<file path="src/rtl/fetch_ctrl.sv">
// ============================================================================
// Module   : fetch_ctrl
// Brief    : Instruction fetch sequencer with a program counter, an imem
//            req/ack handshake and a single-entry IF/ID buffer.
// Revision : 1.0 - initial release
// ============================================================================
`default_nettype none

module fetch_ctrl #(
    parameter int          XLEN     = 32,
    parameter logic [31:0] RESET_PC = 32'h0000_0000
) (
    input  logic            clk,
    input  logic            reset,
    input  logic            hazard,
    input  logic            branch_taken,
    input  logic [XLEN-1:0] branch_target,
    output logic            imem_req,
    output logic [XLEN-1:0] imem_addr,
    input  logic            imem_ack,
    input  logic [XLEN-1:0] imem_rdata,
    output logic            if_valid,
    output logic [XLEN-1:0] if_instr,
    output logic [XLEN-1:0] if_pc
);

    localparam logic [1:0] c_ready = 2'd0;
    localparam logic [1:0] c_busy  = 2'd1;
    localparam logic [1:0] c_flush = 2'd2;

    localparam logic [XLEN-1:0] c_pc_step = XLEN'(4);

    logic [1:0]      r_state;
    logic [XLEN-1:0] r_pc;
    logic [XLEN-1:0] r_addr_q;
    logic            r_if_valid;
    logic [XLEN-1:0] r_if_instr;
    logic [XLEN-1:0] r_if_pc;

    logic            w_consume;
    logic            w_can_issue;
    logic            w_req;
    logic [XLEN-1:0] w_addr;
    logic            w_capture;

    assign w_consume   = r_if_valid & ~hazard;
    assign w_can_issue = ~r_if_valid | w_consume;

    // The request is masked while reset is held so nothing leaks out before
    // the state registers have actually been cleared.
    always_comb begin
        w_req  = 1'b0;
        w_addr = r_addr_q;
        if (r_state == c_ready) begin
            w_req  = w_can_issue & ~branch_taken;
            w_addr = r_pc;
        end else begin
            w_req  = 1'b1;
        end
        if (reset) begin
            w_req = 1'b0;
        end
    end

    // Data returned in FLUSH, or alongside a redirect, is wrong-path.
    assign w_capture = imem_ack & ~branch_taken &
                       (((r_state == c_ready) & w_req) | (r_state == c_busy));

    always_ff @(posedge clk) begin
        if (reset) begin
            r_state    <= c_ready;
            r_pc       <= RESET_PC[XLEN-1:0];
            r_addr_q   <= '0;
            r_if_valid <= 1'b0;
            r_if_instr <= '0;
            r_if_pc    <= '0;
        end else begin
            if (branch_taken) begin
                r_pc       <= branch_target;
                r_if_valid <= 1'b0;
            end else if (w_capture) begin
                r_pc       <= w_addr + c_pc_step;
                r_if_valid <= 1'b1;
                r_if_instr <= imem_rdata;
                r_if_pc    <= w_addr;
            end else if (w_consume) begin
                r_if_valid <= 1'b0;
            end

            case (r_state)
                c_ready: begin
                    if (w_req && !imem_ack) begin
                        r_addr_q <= r_pc;
                        r_state  <= c_busy;
                    end
                end
                c_busy: begin
                    if (imem_ack) begin
                        r_state <= c_ready;
                    end else if (branch_taken) begin
                        r_state <= c_flush;
                    end
                end
                c_flush: begin
                    if (imem_ack) begin
                        r_state <= c_ready;
                    end
                end
                default: begin
                    r_state <= c_ready;
                end
            endcase
        end
    end

    assign imem_req  = w_req;
    assign imem_addr = w_addr;
    assign if_valid  = r_if_valid;
    assign if_instr  = r_if_instr;
    assign if_pc     = r_if_pc;

endmodule

`default_nettype wire

</file>
<file path="config.mk">
export PLATFORM = asap7
export DESIGN_NAME = fetch_ctrl
export DESIGN_NICKNAME = d
export VERILOG_FILES = /design/src/rtl/fetch_ctrl.sv
export SDC_FILE = /design/constraint.sdc
export NUM_CORES = 1
export LEC_CHECK = 0
export BUFFER_PORTS_ARGS = -buffer_cell BUFx2_ASAP7_75t_R
export CORE_MARGIN = 2
export CORE_UTILIZATION = 57
export CORNER = WC
export DETAILED_ROUTE_END_ITERATION = 12
export GPL_TIMING_DRIVEN = 0
export MAX_ROUTING_LAYER = M5
export PLACE_DENSITY = 0.83
export REMOVE_ABC_BUFFERS = 1
export SLEW_MARGIN = 15
export SYNTH_ARGS = -nofsm -noshare
export SYNTH_HDL_FRONTEND = slang
export SYNTH_SLANG_ARGS = --single-unit
</file>
<file path="constraint.sdc">
# times in ps, capacitances in fF
create_clock -name clk -period 740 [get_ports clk]
set_clock_uncertainty 15 [all_clocks]
set_input_delay 37 -clock clk [delete_from_list [all_inputs] [get_ports clk]]
set_output_delay 37 -clock clk [all_outputs]
set_load 1 [all_outputs]
</file>
# [Yosys cells after proc, flatten, opt, wreduce, memory -nomap -nowiden]
# Index checks and enable logic that the tools add are counted.
[word_totals] input_bits=69 reg_bits=131
[classes] eq_ne=5 n_bitwise=10 mux=12 n_reduce_logical=9 addsub=1
[ops] cell="32-bit 2-to-1 mux" count=3
[ops] cell="32-bit by 3-bit adder with 32-bit output, second input constant" count=1
[ops] cell="2-bit 2-to-1 mux" count=4
[ops] cell="2-bit one-hot mux with 3 select lines" count=1
[ops] cell="1-bit bitwise AND" count=5
[ops] cell="1-bit 2-to-1 mux" count=4
[ops] cell="2-bit AND reduction" count=2
[ops] cell="2-bit nonzero test" count=2
[ops] cell="3-bit inequality test, second input constant" count=1
[ops] cell="1-bit inverter" count=3
[ops] cell="3-bit AND reduction" count=1
[ops] cell="2-bit by 1-bit equality test with 1-bit output, second input constant" count=1
[ops] cell="2-bit equality test, second input constant" count=1
[ops] cell="2-bit zero test" count=1
[ops] cell="2-bit by 1-bit inequality test with 1-bit output, second input constant" count=1
[ops] cell="2-bit inequality test, second input constant" count=1
[ops] cell="1-bit bitwise OR" count=2
[ops] cell="2-bit OR reduction" count=1
[ops] cell="1-bit logical AND" count=1
[ops] cell="1-bit zero test" count=1

# [Longest topological paths before layout]
# Gate-level depths: netlist (run 1).
[logic_depth] word_depth=11 depth_mapped=11 mapped_depth_nobuf=7

# [Worst setup path before layout (run 1)]
# OpenSTA, ideal clock, no wires.
[synth_timing] path_type="register to register" startpoint="reg r_state[1]" endpoint="reg r_pc[23]" t_required_ps=698.2 slack_ps=195.7 arrival_ps=502.5 stages_incl_launch_ff=10 cell_sequence="DFFHQNx1 BUFx12f AOI211x1 AO21x1 AND4x2 BUFx6f AND5x2 AO221x1 OA211x2 BUFx6f"
[synth_via] elab_chain_cells=7 elab_cells_between_ends=12
[synth_lines] element="start, declared" line_no="33" source="logic [1:0] r_state;"
[synth_lines] element="start signal, assigned" line_no="71" source="r_state <= c_ready;"
[synth_lines] element="start signal, assigned" line_no="94" source="r_state <= c_busy;"
[synth_lines] element="start signal, assigned" line_no="99" source="r_state <= c_ready;"
[synth_lines] element="parallel branches: the longest is 7 deep, another holds 32-bit by 3-bit adder with 32-bit output"
[synth_lines] element="end signal, assigned" line_no="72" source="r_pc <= RESET_PC[XLEN-1:0];"
[synth_lines] element="end signal, assigned" line_no="79" source="r_pc <= branch_target;"
[synth_lines] element="end signal, assigned" line_no="82" source="r_pc <= w_addr + c_pc_step;"
[synth_lines] element="end, declared" line_no="34" source="logic [XLEN-1:0] r_pc;"
# Parallel ways; which one is timed is not known. The select of a mux whose other input is x is not followed.
# A chain may end at the register's enable or synchronous reset.

# [Final worst setup path (run 1)]
[layout_timing] startpoint="reg r_state[0]" endpoint="reg r_pc[31]"
# The elaborated chain is that of the path after synthesis.

==> reports/qor.txt, run 1 <==
Clock Latency Late Sink = 123 ps
IO Port Bufs = 166
total gr overflow = 0
P_sw = 111 uW
cell count after synthesis = 939
actual slew at the worst max-slew pin = 186 ps
number of pins exceeding their max-slew limit in the final report = 0
overall global routing resource usage = 12.4%
Worst path most repeated cell = BUFx10_ASAP7_75t_R
wire length per cell after detailed routing = 2.15 um
post-route setup TNS = 0 ps
# Max-Cap Violations = 0
final critical-path required period = 714 ps
Power Internal = 346 uW
number of fillers in the final layout = 911
critical path data arrival time = 798 ps
starting density of the core = 58.1%
dominant cell type by area after synthesis = DFFHQNx1_ASAP7_75t_R
width of the chip = 18.0 um
total length of routed wires = 2.66 mm
area growth from synthesis to layout = 20.7%
required time reported for the critical path endpoint = 824 ps
clock transition at the register clock pins on the worst setup and hold paths after CTS = 22 ps
Total Die Area = 324 sq um
highest attainable clock frequency = 1400 MHz
slowest cell on the critical path = DFFHQNx3_ASAP7_75t_R
synth top area cells = DFFHQNx1_ASAP7_75t_R (34%), OA211x2_ASAP7_75t_R (11%), BUFx2_ASAP7_75t_R (10%), NAND2x1_ASAP7_75t_R (6.9%), INVx1_ASAP7_75t_R (4.7%)
antenna diode count = 0
leading cell type in the layout, fill and taps excluded = BUFx2_ASAP7_75t_R
Final Hold Slack = 4.10 ps
fraction of layout cells with a size suffix above 1 = 50.2%
post-detailed-route count of antenna-violating nets = 0
average instance area after synthesis = 0.119 sq um
area share of the largest cell type after synthesis = 34.2%
number of violations reported at the end of detailed-routing iteration 0 = 177
CTS Root Cell = BUFx4_ASAP7_75t_R
nets@finish = 1189
top routing layer in use = M5
cells along the critical path = BUFx16f -> NAND2x2 -> BUFx10 -> BUFx10 -> AOI21x1 -> AND2x2 -> AND4x1 -> AND5x1 -> AO221x2
RD Place Congestion = 0.592
M3 WL = 1.25 mm
post-synthesis cell area = 112 sq um
detail-routed via count per cell = 7.10
most used cells in the layout excluding fill and tap cells = BUFx2_ASAP7_75t_R (298), DFFHQNx1_ASAP7_75t_R (129), INVx1_ASAP7_75t_R (120), OA211x2_ASAP7_75t_R (102), NAND2x1_ASAP7_75t_R (88)
nature of the critical path endpoint = flip-flop
flip-flop and latch count after synthesis = 131
M4 routed wirelength = 295 um
first-pass GRT wire length = 4.04 mm
sequential fraction of the synthesis area = 34.2%
H-tree depth = 4
share of power burned in registers = 40.1%
Yosys Warn Count = 1
total of cells resized after clock tree synthesis = 0
Detail Placement HPWL = 1.85 mm
post-CTS setup buffer count = 0
number of global-route vias before repair = 7923
pin count of the biggest net entering global routing = 45
fraction of power consumed by the clock network = 41.7%
Slowest Stage Delay on Critical Path = 143 ps
unique cell type count in the Yosys netlist = 36
height of the die = 18.0 um
kind of start point of the critical path = flip-flop
critical path start-end classification = reg -> reg
hold violation count in the final report = 0
result of the run = complete, no violations
Relative slew margins = 42.0%
critical path peak fanout = 25
number of clock sinks seen by CTS = 131
endpoints failing setup = 0
Period Utilization, post-route = 96.5%
Post-Layout Inst Area = 135 sq um
placed cell areas = 119 sq um
hold buffer count at cts = 112
number of CTS-inserted buffers = 17
Initial DRT Pass Iterations = 4
TritonCTS clock tree = done
routed via count = 8762
Core Footprint = 192 sq um
Power Dens Cells = 3410 nW/um^2
worst hold path type = in -> reg
Sw Share = 24.2%
Clock Tree Buf Depth = 2
peak supply drop = 1390 uV
DRC errors left = 0
standard-cell rows = 51
logic gate share of total power = 18.2%
Static Leakage = 1820 nW
Boundary Pins = 167
wire length on M2 = 1.03 mm
unrepaired setup endpoints after global routing = no
[stage by stage]
stage,utilization (%),setup WS [ps],instances,power [mW]
5_1_grt,70.2,5.34,1234,0.470
3_3_place_gp,59.1,-764,1039,0.262
3_5_place_dp,62.2,26.9,1072,0.263
2_1_floorplan,-,-359,771,0.237
6_report,70.2,26.2,1234,0.459
4_1_cts,69.5,28.3,1215,0.458
[logic make-up (layout without fill, tap and decap cells)]
group / Yosys count / in the layout / synth area share, %
AOI/OAI and AO/OA: 226 / 226 / 23.9
xor gates and xnor gates: 14 / 14 / 2.01
buffers and inverters: 289 / 482 / 16.6
DFF: 131 / 131 / 34.2
and+or+nand+nor: 279 / 279 / 23.3
[area by class of cell]
type                       instances  area (sq um)  area share, %
clock inverter                     3         0.248          0.184
tap                              102          2.97           2.21
sequential                       131          38.2           28.4
clock buffer                      28          5.64           4.19
timing repair buffer             330          27.4           20.3
inverter                         121          5.34           3.96
multi-input combinational        519          54.9           40.7
[critical path, delay by kind of cell (launching register included)]
family / cells / cell delay (ps)
AO/OA/AOI/OAI: 2 / 86
AND/OR/NAND/NOR: 4 / 272
buffers and inverters: 3 / 162
flip-flops: 1 / 143
[Yosys cell counts]
master,n
AND2x4_ASAP7_75t_R,1
AOI211x1_ASAP7_75t_R,13
AO221x2_ASAP7_75t_R,3
OA211x2_ASAP7_75t_R,102
AND5x2_ASAP7_75t_R,3
OR4x1_ASAP7_75t_R,1
AO22x1_ASAP7_75t_R,8
AND3x1_ASAP7_75t_R,47
XNOR2x2_ASAP7_75t_R,13
NOR2x1_ASAP7_75t_R,41
AND2x2_ASAP7_75t_R,17
INVx1_ASAP7_75t_R,121
AND4x1_ASAP7_75t_R,11
AO222x2_ASAP7_75t_R,1
OA21x2_ASAP7_75t_R,19
NOR3x1_ASAP7_75t_R,2
AOI21x1_ASAP7_75t_R,24
BUFx3_ASAP7_75t_R,8
BUFx6f_ASAP7_75t_R,4
BUFx12f_ASAP7_75t_R,3
XOR2x2_ASAP7_75t_R,1
OR2x2_ASAP7_75t_R,40
BUFx2_ASAP7_75t_R,153
NAND3x1_ASAP7_75t_R,5
AO21x1_ASAP7_75t_R,32
OR3x1_ASAP7_75t_R,18
AO221x1_ASAP7_75t_R,8
AOI22x1_ASAP7_75t_R,4
OAI21x1_ASAP7_75t_R,9
NAND2x1_ASAP7_75t_R,88
DFFHQNx1_ASAP7_75t_R,131
NAND2x2_ASAP7_75t_R,1
OA22x2_ASAP7_75t_R,1
AND4x2_ASAP7_75t_R,1
OAI22x1_ASAP7_75t_R,2
AND5x1_ASAP7_75t_R,3
[power groups by stage]
| stage | Combinational, mW | Clock [mW] | Sequential, mW |
|---|---|---|---|
| after floorplan | 0.0485 | 0 | 0.189 |
| after global placement | 0.0722 | 0 | 0.190 |
| after detailed placement | 0.0736 | 0 | 0.189 |
| after CTS | 0.0818 | 0.193 | 0.184 |
| after global routing | 0.0875 | 0.198 | 0.185 |
| final | 0.0833 | 0.191 | 0.184 |
[sequential cells by signal (all words and copies together) (netlist names)]
register  count
r_pc         32
if_pc        32
r_addr_q     32
r_state       2
if_valid      1
if_instr     32
[final timing paths]
check	start	end	slack (ps)	cells after the start
max	r_state[0]	r_pc[31]	26	9
min	imem_rdata[26]	if_instr[26]	4	4
max reg2reg	r_state[0]	r_pc[31]	26	9
min reg2reg	if_pc[1]	if_pc[1]	90	2
[routing by layer]
metal  up-vias  GRT usage (%)
M7           -              -
M6           0              -
M5           0           2.56
M4          86           3.51
M3         592           18.5
M2        4687           22.1
M1        3397              -
Power figures use the tool's default switching activity.
==> run 2: changes to the inputs <==
ABC_AREA = 1   (was unset)
==> reports/qor.txt, run 2 <==
Power Dens Cells = 3410 nW/um^2 (about the same)
Static Leakage = 1990 nW (+9.3%)
leading post-synthesis cells by instance count = INVx1_ASAP7_75t_R (155), AOI21x1_ASAP7_75t_R (132), DFFHQNx1_ASAP7_75t_R (131), NAND2x1_ASAP7_75t_R (97), OA21x2_ASAP7_75t_R (96)
final critical-path required period = 693 ps (-20.5 ps)
nature of the critical path endpoint = flip-flop
worst flop-to-flop path startpoint = r_state[0]
Core Footprint = 194 sq um (+1.2%)
unrepaired setup endpoints after global routing = no
most used cells in the layout excluding fill and tap cells = BUFx2_ASAP7_75t_R (335), INVx1_ASAP7_75t_R (152), AOI21x1_ASAP7_75t_R (132), DFFHQNx1_ASAP7_75t_R (129), NAND2x1_ASAP7_75t_R (97)
M3 WL = 1.45 mm (+16%)
total length of routed wires = 2.84 mm (+6.9%)
hold path startpoint = branch_target[1]
wire length per cell after detailed routing = 2.06 um (-4.4%)
Yosys Warn Count = 1 (unchanged)
DRC errors left = 0 (unchanged)
RD Place Congestion = 0.600 (+1.4%)
dominant cell type by area after synthesis = DFFHQNx1_ASAP7_75t_R
cell count after synthesis = 954 (+1.6%)
Period Utilization, post-route = 93.7% (-2.8 points)
leading register cell type out of synthesis = DFFHQNx1_ASAP7_75t_R
number of pins exceeding their max-slew limit in the final report = 0 (unchanged)
Clock Latency Late Sink = 123 ps (about the same)
number of global-route vias before repair = 9016 (+14%)
cells along the critical path = BUFx12 -> BUFx12f -> BUFx16f -> NAND2x2 -> INVx8 -> AOI21x1 -> NOR2x1 -> NAND2x2 -> NOR2x2 -> NAND2x2 -> OA21x2 -> AOI21x1 -> BUFx2
critical path data arrival time = 793 ps (-5 ps)
H-tree depth = 4 (unchanged)
top cell family by delay on the critical path = simple AND/OR/NAND/NOR gates
Relative slew margins = 58.4% (+16 points)
flip-flop and latch count after synthesis = 131 (unchanged)
nets@finish = 1333 (+12%)
wire length on M2 = 971 um (-5.6%)
hold violation count in the final report = 0 (unchanged)
setup slack of the worst register-to-register path = 47 ps (+20 ps)
antenna diode count = 0 (unchanged)
post-synthesis cell area = 114 sq um (+2.6%)
Detail Placement HPWL = 2.00 mm (+8.4%)
leading cell type in the layout, fill and taps excluded = BUFx2_ASAP7_75t_R
actual slew at the worst max-slew pin = 133 ps (-52.5 ps)
Slowest Stage Delay on Critical Path = 109 ps (-34 ps)
Clock Tree Buf Depth = 2 (unchanged)
fraction of layout cells with a size suffix above 1 = 45.7% (-4.5 points)
average instance area after synthesis = 0.120 sq um (+1.0%)
number of clock sinks seen by CTS = 131 (unchanged)
Final Hold Slack = 5.87 ps (+1.77 ps)
utilization of the core after routing = 76.2% (+6.0 points)
Worst path most repeated cell = NAND2x2_ASAP7_75t_R
TritonCTS clock tree = done
area share of the largest cell type after synthesis = 33.4% (-0.88 points)
worst hold path type = in -> reg
clock transition at the register clock pins on the worst setup and hold paths after CTS = 22 ps (about the same)
number of violations reported at the end of detailed-routing iteration 0 = 148 (-16%)
Total Die Area = 330 sq um (+2.0%)
# Max-Cap Violations = 0 (unchanged)
detail-routed via count per cell = 6.80 (-4.2%)
critical path start-end classification = reg -> reg
total gr overflow = 0 (unchanged)
number of CTS-inserted buffers = 17 (unchanged)
starting density of the core = 59.0% (+0.85 points)
crit path from = r_state[0]
overall global routing resource usage = 13.7% (+1.3 points)
width of the chip = 18.2 um (+1.0%)
required time reported for the critical path endpoint = 839 ps (+15 ps)
kind of start point of the critical path = flip-flop
height of the die = 18.2 um (+1.0%)
area growth from synthesis to layout = 29.2%
slowest cell on the critical path = DFFHQNx3_ASAP7_75t_R
routed via count = 9378 (+7.0%)
M4 routed wirelength = 271 um (-8.1%)
synth top area cells = DFFHQNx1_ASAP7_75t_R (33%), AOI21x1_ASAP7_75t_R (13%), OA21x2_ASAP7_75t_R (8.6%), NAND2x1_ASAP7_75t_R (7.4%), INVx1_ASAP7_75t_R (5.9%)
number of fillers in the final layout = 930 (+2.1%)
result of the run = complete, no violations
worst path buffer plus inverter count = 5 (+2)
post-detailed-route count of antenna-violating nets = 0 (unchanged)
fraction of registers with async set/reset = 0% (unchanged)
IO Port Bufs = 166 (unchanged)
CTS Root Cell = BUFx4_ASAP7_75t_R
unique cell type count in the Yosys netlist = 25 (-31%)
most common cell in the synthesized netlist = INVx1_ASAP7_75t_R
sequential fraction of the synthesis area = 33.4% (-0.88 points)
critical path peak fanout = 31 (+24%)
endpoints failing setup = 0 (unchanged)
peak supply drop = 1530 uV (+9.9%)
Boundary Pins = 167 (unchanged)
first-pass GRT wire length = 4.48 mm (+11%)
highest attainable clock frequency = 1440 MHz (+3.0%)
standard-cell rows = 51 (unchanged)
Initial DRT Pass Iterations = 4 (unchanged)
pin count of the biggest net entering global routing = 44 (-2.2%)
==> run 2: cell types whose count changed after synthesis, moves of 30 or more <==
cell,delta
AOI21x1_ASAP7_75t_R,+108
AND3x1_ASAP7_75t_R,-45
NAND3x1_ASAP7_75t_R,+30
OA21x2_ASAP7_75t_R,+77
OR2x2_ASAP7_75t_R,-37
INVx1_ASAP7_75t_R,+34
OA211x2_ASAP7_75t_R,-79
BUFx2_ASAP7_75t_R,-90
==> run 2: cell families after synthesis <==
logic type | after synthesis | share of synthesized area [%]
buffers and inverters | 238 | 12.4
DFF | 131 | 33.4
and+or+nand+nor | 253 | 22.6
AOI/OAI and AO/OA | 332 | 31.7
==> run 2: per-layer routing <==
layer  GRT usage [%]  vias to the layer above  part of all wire [%]
M1                 -                     3675                     -
M6                 -                        0                     0
M3              22.6                      581                    51
M7                 -                        -                     0
M2              22.1                     4989                    34
M5              3.76                        0                   5.2
M4              2.64                      133                   9.5
==> run 2: power breakdown <==
group | internal [mW] | switching [mW]
clock | 0.138 | 0.0707
combinational | 0.0512 | 0.0576
sequential | 0.179 | 0.00620
total | 0.368 | 0.135
==> run 2: final cells by class <==
type,instances,area (sq um),area share (%)
multi-input combinational,585,62.2,42.0
inverter,156,7.03,4.75
sequential,131,38.3,25.9
timing repair buffer,373,31.0,21.0
clock buffer,27,6.04,4.08
clock inverter,5,0.467,0.315
tap,102,2.97,2.01
==> run 2: worst min-delay path, stage by stage <==
cell and delay, ps:
BUFx2_ASAP7_75t_R 23, BUFx2_ASAP7_75t_R 26, BUFx2_ASAP7_75t_R 26, INVx1_ASAP7_75t_R 10, OA21x2_ASAP7_75t_R 29, AOI21x1_ASAP7_75t_R 12
==> run 2: final timing paths <==
kind                  to  cells past startpoint
max reg2reg     r_pc[18]                     13
min              r_pc[1]                      6
min reg2reg  r_addr_q[1]                      1
max             r_pc[18]                     13
==> run 2: per-stage QoR <==
| stage | instance area [sq um] | cells | power [mW] | setup TNS [ps] | setup WS (ps) |
|---|---|---|---|---|---|
| floorplan | 107 | 872 | 0.256 | -101590 | -1047 |
| detailed placement | 128 | 1174 | 0.287 | -1236 | -62.7 |
| global placement | 122 | 1140 | 0.285 | -157087 | -1505 |
| CTS | 147 | 1376 | 0.504 | 0 | 4.78 |
| finish | 148 | 1379 | 0.504 | 0 | 46.6 |
| global route | 148 | 1379 | 0.516 | 0 | 25.0 |
==> run 2: what timing repair did <==
action	4_1_cts	5_1_grt
setup buffers	4	1
resized for setup	3	0
pin swaps	2	0
hold buffers	166	0
hold endpoints to repair	72	0
setup endpoints to repair	47	13
